[config.mk]
export PLATFORM = asap7
export DESIGN_NAME = lock_supervisor
export DESIGN_NICKNAME = d
export VERILOG_FILES = /design/src/rtl/lock_pkg.sv /design/src/rtl/lock_timer.sv /design/src/rtl/lock_supervisor.sv
export SDC_FILE = /design/constraint.sdc
export NUM_CORES = 1
export LEC_CHECK = 0
export ABC_AREA = 1
export BUFFER_PORTS_ARGS = -buffer_cell BUFx2_ASAP7_75t_R
export CAP_MARGIN = 20
export CELL_PAD_IN_SITES_DETAIL_PLACEMENT = 0
export CELL_PAD_IN_SITES_GLOBAL_PLACEMENT = 1
export CORE_MARGIN = 1
export CORE_UTILIZATION = 40
export CORNER = BC
export DETAILED_ROUTE_END_ITERATION = 7
export GPL_TIMING_DRIVEN = 0
export PLACE_DENSITY_LB_ADDON = 0.1
export SLEW_MARGIN = 20
export SYNTH_ARGS = -nofsm -noshare
export SYNTH_HDL_FRONTEND = slang
export SYNTH_SLANG_ARGS = --single-unit
[constraint.sdc]
# times in ps, capacitances in fF
create_clock -name clk -period 580 [get_ports clk]
set_input_delay 29 -clock clk [delete_from_list [all_inputs] [get_ports clk]]
set_output_delay 29 -clock clk [all_outputs]
set_load 2 [all_outputs]
[src/rtl/lock_pkg.sv]
// rtl/lock_pkg.sv - shared state encoding and code constants for the keypad lock supervisor
package lock_pkg;

  localparam int DIGITS = 4;
  localparam logic [3:0] MAX_KEY = 4'd9;

  typedef enum logic [2:0] {
    S_IDLE    = 3'd0,
    S_ENTER   = 3'd1,
    S_OPEN    = 3'd2,
    S_ERROR   = 3'd3,
    S_LOCKOUT = 3'd4,
    S_PROG    = 3'd5
  } state_t;

  // Entry 0 is the first key of the code.
  localparam logic [DIGITS-1:0][3:0] DEFAULT_CODE = {4'd3, 4'd2, 4'd1, 4'd0};

  // Builds the reset code for any digit count; positions past DEFAULT_CODE continue the 0..9 ramp.
  function automatic logic [3:0] default_digit(input int idx);
    logic [3:0] d;
    d = 4'(idx % 10);
    for (int k = 0; k < DIGITS; k++) begin
      if (k == idx) d = DEFAULT_CODE[k];
    end
    return d;
  endfunction

  function automatic logic key_bad(input logic [3:0] k);
    return k > MAX_KEY;
  endfunction

endpackage

[src/rtl/lock_timer.sv]
// rtl/lock_timer.sv - lockout down-counter that reloads to LOCK_CYCLES-1 and holds at zero
module lock_timer #(
  parameter int LOCK_CYCLES = 50_000_000
) (
  input  logic clk,
  input  logic reset,
  input  logic load,
  input  logic count,
  output logic expired
);

  localparam int W = (LOCK_CYCLES > 1) ? $clog2(LOCK_CYCLES) : 1;
  localparam logic [W-1:0] RELOAD = W'(LOCK_CYCLES - 1);

  logic [W-1:0] cnt_q, cnt_d;

  always_comb begin
    cnt_d = cnt_q;
    if (load) begin
      cnt_d = RELOAD;
    end else if (count && (cnt_q != '0)) begin
      cnt_d = cnt_q - W'(1);
    end
  end

  always_ff @(posedge clk or posedge reset) begin
    if (reset) begin
      cnt_q <= '0;
    end else begin
      cnt_q <= cnt_d;
    end
  end

  assign expired = (cnt_q == '0);

endmodule

[src/rtl/lock_supervisor.sv]
// rtl/lock_supervisor.sv - keypad code lock: entry, lockout after repeated failures, reprogramming
module lock_supervisor #(
  parameter int DIGITS      = lock_pkg::DIGITS,
  parameter int MAX_FAIL    = 3,
  parameter int LOCK_CYCLES = 50_000_000
) (
  input  logic       clk,
  input  logic       reset,
  input  logic       key_valid,
  input  logic [3:0] key_code,
  input  logic       prog_req,
  output logic       unlocked,
  output logic       locked_out,
  output logic [2:0] progress,
  output logic [1:0] fail_cnt,
  output logic       ok_pulse,
  output logic       err_pulse,
  output logic [2:0] state
);

  import lock_pkg::*;

  localparam logic [2:0] LAST_IDX   = 3'(DIGITS - 1);
  localparam logic [2:0] FULL       = 3'(DIGITS);
  localparam logic [1:0] FAIL_LIMIT = 2'(MAX_FAIL);

  state_t                  state_q, state_d;
  logic [2:0]              progress_q, progress_d;
  logic [1:0]              fail_q, fail_d;
  logic                    mismatch_q, mismatch_d;
  logic [DIGITS-1:0][3:0]  code_q, code_d;
  logic [DIGITS-1:0][3:0]  shadow_q, shadow_d;
  logic                    ok_q, ok_d;
  logic                    err_q, err_d;
  logic                    unlocked_q, locked_q;

  logic [2:0] key_idx;
  logic [3:0] expected_key;
  logic       key_miss;
  logic       entry_miss;
  logic [1:0] fail_inc;
  logic       timer_load;
  logic       timer_count;
  logic       timer_expired;

  lock_timer #(
    .LOCK_CYCLES(LOCK_CYCLES)
  ) u_timer (
    .clk    (clk),
    .reset  (reset),
    .load   (timer_load),
    .count  (timer_count),
    .expired(timer_expired)
  );

  // A wrong key only sets the sticky mismatch flag; the verdict waits for the last key.
  always_comb begin
    key_idx      = (state_q == S_IDLE) ? 3'd0 : progress_q;
    expected_key = 4'd0;
    for (int k = 0; k < DIGITS; k++) begin
      if (key_idx == 3'(k)) expected_key = code_q[k];
    end
    key_miss   = key_bad(key_code) || (key_code != expected_key);
    entry_miss = key_miss || ((state_q == S_ENTER) && mismatch_q);
    fail_inc   = (fail_q >= FAIL_LIMIT) ? fail_q : fail_q + 2'd1;
  end

  always_comb begin
    state_d    = state_q;
    progress_d = progress_q;
    fail_d     = fail_q;
    mismatch_d = mismatch_q;
    code_d     = code_q;
    shadow_d   = shadow_q;
    ok_d       = 1'b0;
    err_d      = 1'b0;

    case (state_q)
      S_IDLE, S_ENTER: begin
        if (key_valid) begin
          mismatch_d = entry_miss;
          progress_d = key_idx + 3'd1;
          if (key_idx == LAST_IDX) begin
            if (!entry_miss) begin
              state_d = S_OPEN;
              ok_d    = 1'b1;
              fail_d  = 2'd0;
            end else begin
              fail_d  = fail_inc;
              err_d   = 1'b1;
              state_d = (fail_inc == FAIL_LIMIT) ? S_LOCKOUT : S_ERROR;
            end
          end else begin
            state_d = S_ENTER;
          end
        end
      end

      S_ERROR: begin
        state_d    = S_IDLE;
        progress_d = 3'd0;
        mismatch_d = 1'b0;
      end

      S_OPEN: begin
        if (prog_req) begin
          state_d    = S_PROG;
          progress_d = 3'd0;
        end else if (key_valid) begin
          state_d    = S_IDLE;
          progress_d = 3'd0;
        end
      end

      S_PROG: begin
        if (key_valid) begin
          if (key_bad(key_code)) begin
            state_d    = S_IDLE;
            progress_d = 3'd0;
          end else begin
            for (int k = 0; k < DIGITS; k++) begin
              if (progress_q == 3'(k)) shadow_d[k] = key_code;
            end
            if (progress_q == LAST_IDX) begin
              code_d     = shadow_d;
              state_d    = S_IDLE;
              progress_d = 3'd0;
            end else begin
              progress_d = progress_q + 3'd1;
            end
          end
        end
      end

      S_LOCKOUT: begin
        if (timer_expired) begin
          state_d    = S_IDLE;
          fail_d     = 2'd0;
          progress_d = 3'd0;
          mismatch_d = 1'b0;
        end
      end

      default: begin
        state_d    = S_IDLE;
        progress_d = 3'd0;
      end
    endcase

    if (progress_d > FULL) progress_d = FULL;
  end

  assign timer_load  = (state_d == S_LOCKOUT) && (state_q != S_LOCKOUT);
  assign timer_count = (state_q == S_LOCKOUT);

  always_ff @(posedge clk or posedge reset) begin
    if (reset) begin
      state_q    <= S_IDLE;
      progress_q <= 3'd0;
      fail_q     <= 2'd0;
      mismatch_q <= 1'b0;
      ok_q       <= 1'b0;
      err_q      <= 1'b0;
      unlocked_q <= 1'b0;
      locked_q   <= 1'b0;
      for (int i = 0; i < DIGITS; i++) begin
        code_q[i]   <= default_digit(i);
        shadow_q[i] <= 4'd0;
      end
    end else begin
      state_q    <= state_d;
      progress_q <= progress_d;
      fail_q     <= fail_d;
      mismatch_q <= mismatch_d;
      ok_q       <= ok_d;
      err_q      <= err_d;
      unlocked_q <= (state_d == S_OPEN);
      locked_q   <= (state_d == S_LOCKOUT);
      code_q     <= code_d;
      shadow_q   <= shadow_d;
    end
  end

  assign unlocked   = unlocked_q;
  assign locked_out = locked_q;
  assign progress   = progress_q;
  assign fail_cnt   = fail_q;
  assign ok_pulse   = ok_q;
  assign err_pulse  = err_q;
  assign state      = state_q;

endmodule

==> flow_summary.json, run 1 <==
{
  "gr-total-overflow": 0,
  "synth_seq_cells": 67,
  "wl_per_cell_um": 1.83,
  "slew_viol_final": 0,
  "postRouteAntennaNets": 0,
  "fin_area_um2": 72.8,
  "hpwl_um": 904,
  "synth_area_um2": 63.6,
  "cellLeakagePower_nw": 38.9,
  "cts-root-buf": "BUFx4",
  "path_clk_slew_ps": 22,
  "worst_slack_ps": 279,
  "worst_pin_slew_ps": 66.1,
  "p_int_mw": 0.481,
  "dieArea_um2": 213,
  "grt_start_max_net_pins": 28,
  "hold_path.class": "input pin to asynchronous set/reset pin",
  "insertion_delay_ps": 50,
  "net-switching-power_mw": 0.398,
  "vias": 4142,
  "status": "finished clean",
  "power.share.clock": 0.144,
  "firstDrtPassIters": 4,
  "totalWireLength_um": 1210,
  "fp-row-count": 46,
  "max-vdd-ir-drop_uv": 2780,
  "crit_type": "flip-flop to flip-flop",
  "core-area_um2": 156,
  "cap_violations": 0,
  "cts_inserted_buffers": 9,
  "cpPeakStageDelay_ps": 55,
  "cts_resized": 0,
  "synth.distinct_cells": 35,
  "grt_first_pass_wirelength_um": 1980,
  "drive_gt1_frac": 0.233,
  "hold_ws_ps": 3.65,
  "crit_slowest_cell": "DFFASRHQNx1",
  "port_buffers": 16,
  "finalSetupViolCount": 0,
  "hold_viol": 0,
  "antenna_cells": 0,
  "powerDensity_mw_per_mm2": 12100,
  "area_growth_pct": 14.5,
  "cts_sinks": 67,
  "worstPathArrival_ps": 335,
  "yosysWarnings": 1,
  "fin_cells": 662,
  "path_common_cell": "NAND2x1",
  "fin_total_pwr_mw": 0.879,
  "cts_tree": "built",
  "p_seq_frac": 0.320,
  "utilization": 0.466,
  "pwr-share-comb": 0.536,
  "grt_pass1_vias": 3873,
  "fin_crit_ps": 301,
  "clock_skew_ps": 4.93,
  "setup_tns_ps": 0,
  "final_cell_mix": "67 x DFFASRHQNx1, 67 x TIEHIx1, 56 x AO21x1",
  "grt_usage": 0.0742,
  "path_cells": "NAND2x1 -> NOR2x1 -> NAND2x1 -> NOR2x2 -> NAND3x1 -> NOR2x2 -> AND2x2 -> AOI21x1 -> BUFx6f -> AND2x2 -> NOR2x1 -> NAND2x1",
  "rsz0062_at_grt": "no",
  "syn_inst": 468,
  "cp-start-kind": "flip-flop",
  "path_max_fanout": 10,
  "clk_path_buf_depth": 2,
  "cp.required_ps": 615,
  "die_h_um": 14.6,
  "num_io_pins": 20,
  "start_util": 0.407,
  "cts-htree-levels": 3,
  "fin_crit_sh": 0.518,
  "pre_cts_ws_ps": 284,
  "drc": 0,
  "die_w_um": 14.6,
  "placed_cells": 644,
  "fmax_ghz": 3.33,
  "drt_iter0_markers": 97,
  "end_kind": "flip-flop",
  "avgSynthCellArea_um2": 0.136,
  "ys_seq_area_frac": 0.399,
  "final_nets": 573,
  "gp_congestion": 0.556,
  "max_slew_margin": 0.794,
  "dpl-instance-area_um2": 71.0,
  "routed_via_density": 6.26,
  "netSwitchingFraction": 0.453
}
-- layer usage --
layer	share of wire	wire (um)	global-route usage
M7	0	0	0
M6	0	0	0
M5	0.016	19	0.0189
M4	0.060	73	0.0191
M3	0.46	558	0.136
M2	0.46	560	0.189
-- power by group through the flow --
stage | Sequential [mW] | Clock, mW | Combinational, mW
4_1_cts | 0.282 | 0.130 | 0.474
5_1_grt | 0.285 | 0.135 | 0.495
2_1_floorplan | 0.282 | 0 | 0.422
3_5_place_dp | 0.286 | 0 | 0.472
3_3_place_gp | 0.287 | 0 | 0.467
6_report | 0.281 | 0.127 | 0.471
-- kinds of logic after synthesis --
| group | Yosys count | synth area share |
|---|---|---|
| AOI/OAI and AO/OA | 125 | 0.204 |
| DFF | 67 | 0.399 |
| other | 1 | 0.000688 |
| xor gates and xnor gates | 7 | 0.0181 |
| buffers and inverters | 86 | 0.0811 |
| and+or+nand+nor | 182 | 0.297 |
-- worst paths after layout --
kind / startpoint / end / slack [ps] / cells after the start
worst min-delay path: reset / u_timer.cnt_q[9] / 4 / 3
min in group clk: key_valid / state[0] / 8 / 4
worst max-delay path: u_timer.cnt_q[9] / u_timer.cnt_q[14] / 279 / 12
worst min register to register: u_timer.cnt_q[12] / u_timer.cnt_q[12] / 39 / 1
worst max register to register: u_timer.cnt_q[9] / u_timer.cnt_q[14] / 279 / 12
max in group asynchronous: reset / code_q[12] / 491 / 5
-- area by class of cell --
class	instances	area (um2)
tie cells	67	2.93
well taps	92	2.68
multi-input cells	314	33.0
clock buffers	11	1.22
inverters	63	2.96
clock inverters	5	0.437
fillers	868	83.5
repair buffers	20	1.95
flip-flops and latches	67	25.4
plain buffers	23	2.22
-- sequential cells by signal (all words and copies together), names as in the netlist --
register / flops
err_pulse: 1
u_timer.cnt_q: 26
code_q: 16
mismatch_q: 1
fail_cnt: 2
locked_out: 1
unlocked: 1
state: 3
shadow_q: 12
progress: 3
ok_pulse: 1
-- worst max-delay path: cells and delay by family (launching register included) --
kind | cells | cell delay, ps
AOI/OAI and AO/OA | 1 | 32
and+or+nand+nor | 10 | 164
DFF | 1 | 55
buffers and inverters | 1 | 26
-- timing repair --
action	CTS	global route
setup buffers	0	0
endpoints found under the hold margin	19	0
hold buffers	2	0
-- cells in the mapped netlist --
library cell	number	area [um2]
AND2x2	26	2.27
AND3x1	18	1.57
AND4x1	2	0.204
AND4x2	1	0.117
AO21x1	56	4.90
AO21x2	2	0.204
AO221x2	2	0.321
AO32x1	2	0.233
AOI21x1	30	3.50
AOI22x1	1	0.146
BUFx2	12	0.875
BUFx3	4	0.350
BUFx4f	1	0.117
BUFx6f	6	0.875
DFFASRHQNx1	67	25.4
INVx1	56	2.45
INVx2	5	0.292
INVx4	1	0.0875
INVx6	1	0.117
NAND2x1	44	3.85
NAND2x2	9	1.31
NAND3x1	11	1.76
NAND3x2	2	0.583
NOR2x1	47	4.11
NOR2x2	11	1.60
NOR3x1	7	1.12
OA21x2	5	0.510
OAI21x1	26	3.03
OAI22x1	1	0.146
OR2x2	3	0.262
OR3x1	1	0.0875
TIEHIx1	1	0.0437
XNOR2x2	2	0.321
XOR2x1	2	0.350
XOR2x2	3	0.481
No activity file was read; power rests on OpenSTA's default activity.
==> inputs of run 2 (changes only) <==
- ABC_AREA: 1 -> 0
- clock period: 580 -> 290 ps (I/O delays scaled with it)
==> flow_summary.json, run 2 <==
{
  "wl_per_cell_um": 1.91,
  "synth_common_cells": "67 x DFFASRHQNx1, 34 x AND3x1, 31 x INVx1, 24 x NOR2x1, 19 x AO21x1",
  "core-area_um2": 137,
  "synth.distinct_cells": 34,
  "cap_violations": 0,
  "synth_area_um2": 56.1,
  "avgSynthCellArea_um2": 0.151,
  "fillers": 739,
  "path_clk_slew_ps": 18,
  "num_io_pins": 20,
  "antenna_cells": 0,
  "end_kind": "flip-flop",
  "die_h_um": 13.8,
  "path_max_fanout": 10,
  "crit_slowest_cell": "DFFASRHQNx1",
  "top_regs": "u_timer.cnt_q x26, code_q x16, shadow_q x12",
  "ys_seq_area_frac": 0.453,
  "insertion_delay_ps": 48,
  "largest_reg_flops": 26,
  "die_w_um": 13.8,
  "synth_top_area_cell": "DFFASRHQNx1",
  "async_flop_share": 1.00,
  "finalSetupViolCount": 0,
  "fp-row-count": 43,
  "drc": 0,
  "grt_pass1_vias": 3624,
  "start_util": 0.410,
  "netlist_top_cells_area": "DFFASRHQNx1 45%, AND3x1 5.3%, XNOR2x2 4.6%",
  "largest_register": "u_timer.cnt_q",
  "hold_ws_ps": 2.57,
  "powerDensity_mw_per_mm2": 24500,
  "reg2reg_slack_ps": 4,
  "max-vdd-ir-drop_uv": 5840,
  "worst_pin_slew_ps": 54.8,
  "area_growth_pct": 19.9,
  "cts_inserted_buffers": 9,
  "gp_congestion": 0.517,
  "grt_start_max_net_pins": 31,
  "crit_type": "flip-flop to flip-flop",
  "fmax_ghz": 3.50,
  "drt_iter0_markers": 81,
  "cp.required_ps": 334,
  "totalWireLength_um": 1120,
  "utilization": 0.492,
  "worstPathArrival_ps": 330,
  "fin_crit_ps": 286,
  "slew_viol_final": 0,
  "worst_slack_ps": 4.20,
  "drive_gt1_frac": 0.331,
  "cts_tree": "built",
  "clk_path_buf_depth": 2,
  "critical_path_buf_inv_count": 4,
  "synth_most_common_cell": "DFFASRHQNx1",
  "yosys.area.top_type_share": 0.453,
  "grt_first_pass_wirelength_um": 1820,
  "synth_seq_cells": 67,
  "critical_path.top_delay_family": "compound AO/OA/AOI/OAI gates",
  "vias": 3854,
  "hold_path.class": "input pin to asynchronous set/reset pin",
  "synth_flop_cell": "DFFASRHQNx1",
  "cts_sinks": 67,
  "port_buffers": 17,
  "routed_via_density": 6.59,
  "rsz0062_at_grt": "yes",
  "postRouteAntennaNets": 0,
  "final_nets": 502,
  "cellLeakagePower_nw": 39.8,
  "cts-root-buf": "BUFx4",
  "fin_crit_sh": 0.986,
  "grt_usage": 0.0749,
  "hpwl_um": 789,
  "final_cell_mix": "67 x DFFASRHQNx1, 67 x TIEHIx1, 49 x BUFx2",
  "syn_inst": 372,
  "max_slew_margin": 0.829,
  "cts-htree-levels": 3,
  "status": "finished clean",
  "hold_viol": 0,
  "clock_skew_ps": 2.96,
  "yosysWarnings": 1,
  "gr-total-overflow": 0,
  "cpPeakStageDelay_ps": 44,
  "dieArea_um2": 192,
  "firstDrtPassIters": 2,
  "pre_cts_ws_ps": 1.65,
  "path_cells": "BUFx6f -> AND3x4 -> OR2x2 -> AO32x1 -> AO221x1 -> AO221x1 -> BUFx3 -> OA211x2 -> BUFx6f -> BUFx12f -> OR2x6",
  "cp-start-kind": "flip-flop"
}
run 2: cell types whose count changed after synthesis, moves of 11 or more:
cell,change
AO21x1,-37
NAND2x1,-29
INVx1,-25
NOR2x1,-23
OAI21x1,-22
AND3x1,+16
AOI21x1,-14
XNOR2x2,+14
AND5x1,+12
OR2x6,+12
AND4x1,+11
NOR2x2,-11
run 2: kinds of logic after synthesis:
family                 after synthesis  share of synthesized area
XOR/XNOR                            24                     0.0686
AO/OA/AOI/OAI                       66                      0.128
AND/OR/NAND/NOR                    158                      0.282
other                                1                   0.000780
buffers and inverters               56                     0.0676
flip-flops                          67                      0.453
run 2: where the power goes:
group	total, mW	internal, mW	switching [mW]
sequential	0.615	0.502	0.112
combinational	0.774	0.441	0.332
clock	0.256	0.116	0.140
run 2: layer usage:
layer | vias up | GRT usage | routed length, um
M1 | 1459 | - | -
M2 | 2222 | 0.169 | 447
M3 | 145 | 0.152 | 579
M4 | 28 | 0.0173 | 60
M5 | 0 | 0.0273 | 31
M6 | 0 | 0 | 0
M7 | - | 0 | 0
run 2: area by class of cell:
cell class	instances	area (um2)	area share
timing repair buffer	45	3.91	0.0581
tie	67	2.93	0.0436
sequential	67	25.4	0.378
buffer	25	2.46	0.0367
clock inverter	5	0.437	0.00651
multi-input combinational	248	26.9	0.401
clock buffer	11	1.27	0.0189
inverter	31	1.37	0.0204
tap	86	2.51	0.0373
run 2: what timing repair did:
item / CTS / global route
endpoints found under the setup margin: 12 / 20
hold buffers: 15 / 2
pin swaps: 1 / 5
endpoints found under the hold margin: 31 / 2
setup buffers: 1 / 8
gates cloned: 0 / 0
gates resized for setup: 0 / 2
run 2: final timing paths:
kind                       startpoint    endpoint  depth (start not counted)
min in group clk            key_valid    unlocked                          4
max in group asynchronous       reset  code_q[12]                          6
setup / recovery             state[2]  locked_out                         11
hold / removal                  reset  locked_out                          5
setup reg to reg             state[2]  locked_out                         11
hold reg to reg             code_q[1]   code_q[1]                          1
run 2: through the flow:
| step | instance area, um2 | total power, mW | TNS (ps) | std cells |
|---|---|---|---|---|
| after floorplan | 59.0 | 1.27 | 0 | 438 |
| after global placement | 62.7 | 1.36 | 0 | 541 |
| after detailed placement | 63.4 | 1.36 | 0 | 543 |
| after CTS | 66.3 | 1.63 | 0 | 575 |
| after global routing | 67.2 | 1.70 | -3.84 | 585 |
| final | 67.2 | 1.64 | 0 | 585 |
run 2: worst reg2reg max path, delay by kind of cell, from the launching register on:
| kind | cells | stage delay (ps) |
|---|---|---|
| compound gates | 4 | 97 |
| buf+inv | 4 | 74 |
| simple gates | 3 | 68 |
| flops | 1 | 44 |
==> inputs of run 3 (changes only) <==
- GPL_ROUTABILITY_DRIVEN: not set -> 0
- clock period: 290 -> 280 ps (I/O delays scaled with it)
==> flow_summary.json, run 3 (synthesis gave the netlist of run 2 again) <==
{
  "path_cells": "BUFx3 -> AND3x4 -> OR2x2 -> AO32x1 -> AO221x1 -> AO221x1 -> BUFx3 -> OA211x2 -> BUFx6f -> BUFx6f -> OR2x6",
  "cp-start-kind": "flip-flop",
  "drt_iter0_markers": 81,
  "fmax_ghz": 3.65,
  "gr-total-overflow": 0,
  "fin_area_um2": 68.1,
  "seq_area_um2": 25.4,
  "routed_via_density": 6.61,
  "cts-root-buf": "BUFx4",
  "num_io_pins": 20,
  "cts_tree": "built",
  "fin_cells": 591,
  "cts_sinks": 67,
  "insertion_delay_ps": 48,
  "powerDensity_mw_per_mm2": 25400,
  "hold_path.class": "input pin to flip-flop",
  "top_usage_layer": "M2",
  "placed_cells": 543,
  "cpPeakStageDelay_ps": 41,
  "start_util": 0.410,
  "largest_register": "u_timer.cnt_q",
  "gr-usage-m4": 0.0173,
  "die_w_um": 13.8,
  "clk_path_buf_depth": 2,
  "vias": 3909,
  "worst_pin_slew_ps": 54.8,
  "hold_viol": 0,
  "firstDrtPassIters": 2,
  "cts-htree-levels": 3,
  "worst_slack_ps": 5.68,
  "path_max_fanout": 6,
  "dieArea_um2": 192,
  "final_nets": 508,
  "drc": 0,
  "utilization": 0.498,
  "finalSetupViolCount": 0,
  "grt_usage": 0.0750,
  "clock_skew_ps": 3.11,
  "max-vdd-ir-drop_uv": 6050,
  "path_clk_slew_ps": 18,
  "antenna_cells": 0,
  "die_h_um": 13.8,
  "wl_per_cell_um": 1.93,
  "fin_crit_ps": 274,
  "end_kind": "flip-flop",
  "port_buffers": 17,
  "grt_use_m3": 0.152,
  "rsz0062_at_grt": "no",
  "totalWireLength_um": 1140,
  "final_cell_mix": "67 x DFFASRHQNx1, 67 x TIEHIx1, 49 x BUFx2",
  "hpwl_um": 789,
  "drive_gt1_frac": 0.345,
  "top_regs": "u_timer.cnt_q x26, code_q x16, shadow_q x12",
  "slew_viol_final": 0,
  "cp.required_ps": 324,
  "fillers": 747,
  "largest_reg_flops": 26,
  "pre_cts_ws_ps": -8.35,
  "postRouteAntennaNets": 0,
  "grt_util_m2": 0.170,
  "grt_start_max_net_pins": 31,
  "status": "finished clean",
  "worstPathArrival_ps": 318,
  "area_growth_pct": 21.5,
  "fin_crit_sh": 0.980,
  "core-area_um2": 137,
  "cap_violations": 0,
  "multi_input_area_um2": 27.1,
  "cellLeakagePower_nw": 40.7,
  "dpl-instance-area_um2": 63.4,
  "max_slew_margin": 0.829,
  "grt_first_pass_wirelength_um": 1820,
  "cts_inserted_buffers": 9,
  "crit_type": "flip-flop to flip-flop",
  "fp-row-count": 43,
  "crit_slowest_cell": "DFFASRHQNx1",
  "grt_pass1_vias": 3646
}
[run 3: changes by cell type in the layout (fill, tap and decap cells not counted)]
cell	previous run	this run
BUFx6f	2	5
AND3x1	34	33
INVx1	30	29
INVx2	1	2
NOR2x2	0	1
AND3x4	1	2
NOR2x1	24	23
BUFx3	14	17
[run 3: path summary, 6_finish.rpt]
kind                                  start                end  slack [ps]  cells past startpoint
worst max-delay path               state[1]  u_timer.cnt_q[21]           6                     11
worst min-delay path            key_code[0]         code_q[12]           3                      4
worst max register to register     state[1]  u_timer.cnt_q[21]           6                     11
worst min register to register    code_q[1]          code_q[1]          39                      1
max in group asynchronous             reset         code_q[12]         234                      5
min in group asynchronous             reset       shadow_q[11]           7                      5
[run 3: where the power goes]
group          internal (mW)  switching (mW)
clock network          0.120           0.145
registers              0.520           0.115
logic                  0.475           0.354
[run 3: area by class of cell]
cell class	instances	area share
plain buffers	25	0.0370
clock buffers	11	0.0186
clock inverters	5	0.00642
inverters	31	0.0203
multi-input cells	248	0.398
flip-flops and latches	67	0.373
well taps	86	0.0368
tie cells	67	0.0430
repair buffers	51	0.0668
[run 3: timing repair]
item | in CTS | in global routing
hold endpoints to repair | 31 | 2
setup buffers | 5 | 8
gates cloned | 0 | 3
hold buffers | 14 | 2
pin swaps | 1 | 2
gates resized for setup | 3 | 8
endpoints found under the setup margin | 20 | 20
[run 3: through the flow]
step | hold WS, ps | power (mW) | TNS [ps]
after floorplan | 16.9 | 1.31 | 0
after global placement | 30.2 | 1.40 | -128
after detailed placement | 25.9 | 1.41 | -121
after CTS | 0.0298 | 1.70 | 0
after global routing | 0.486 | 1.79 | 0
final | 3.10 | 1.73 | 0
[run 3: metal layers]
layer	vias up	wire (um)
M1	1471	-
M2	2251	442
M3	159	595
M4	28	69
M5	0	31
M6	0	0
M7	-	0
[run 3: critical path: cells and delay by family, from the launching register on]
family | cells | cell delay [ps]
compound gates | 4 | 95
flops | 1 | 41
buf+inv | 4 | 68
simple gates | 3 | 60
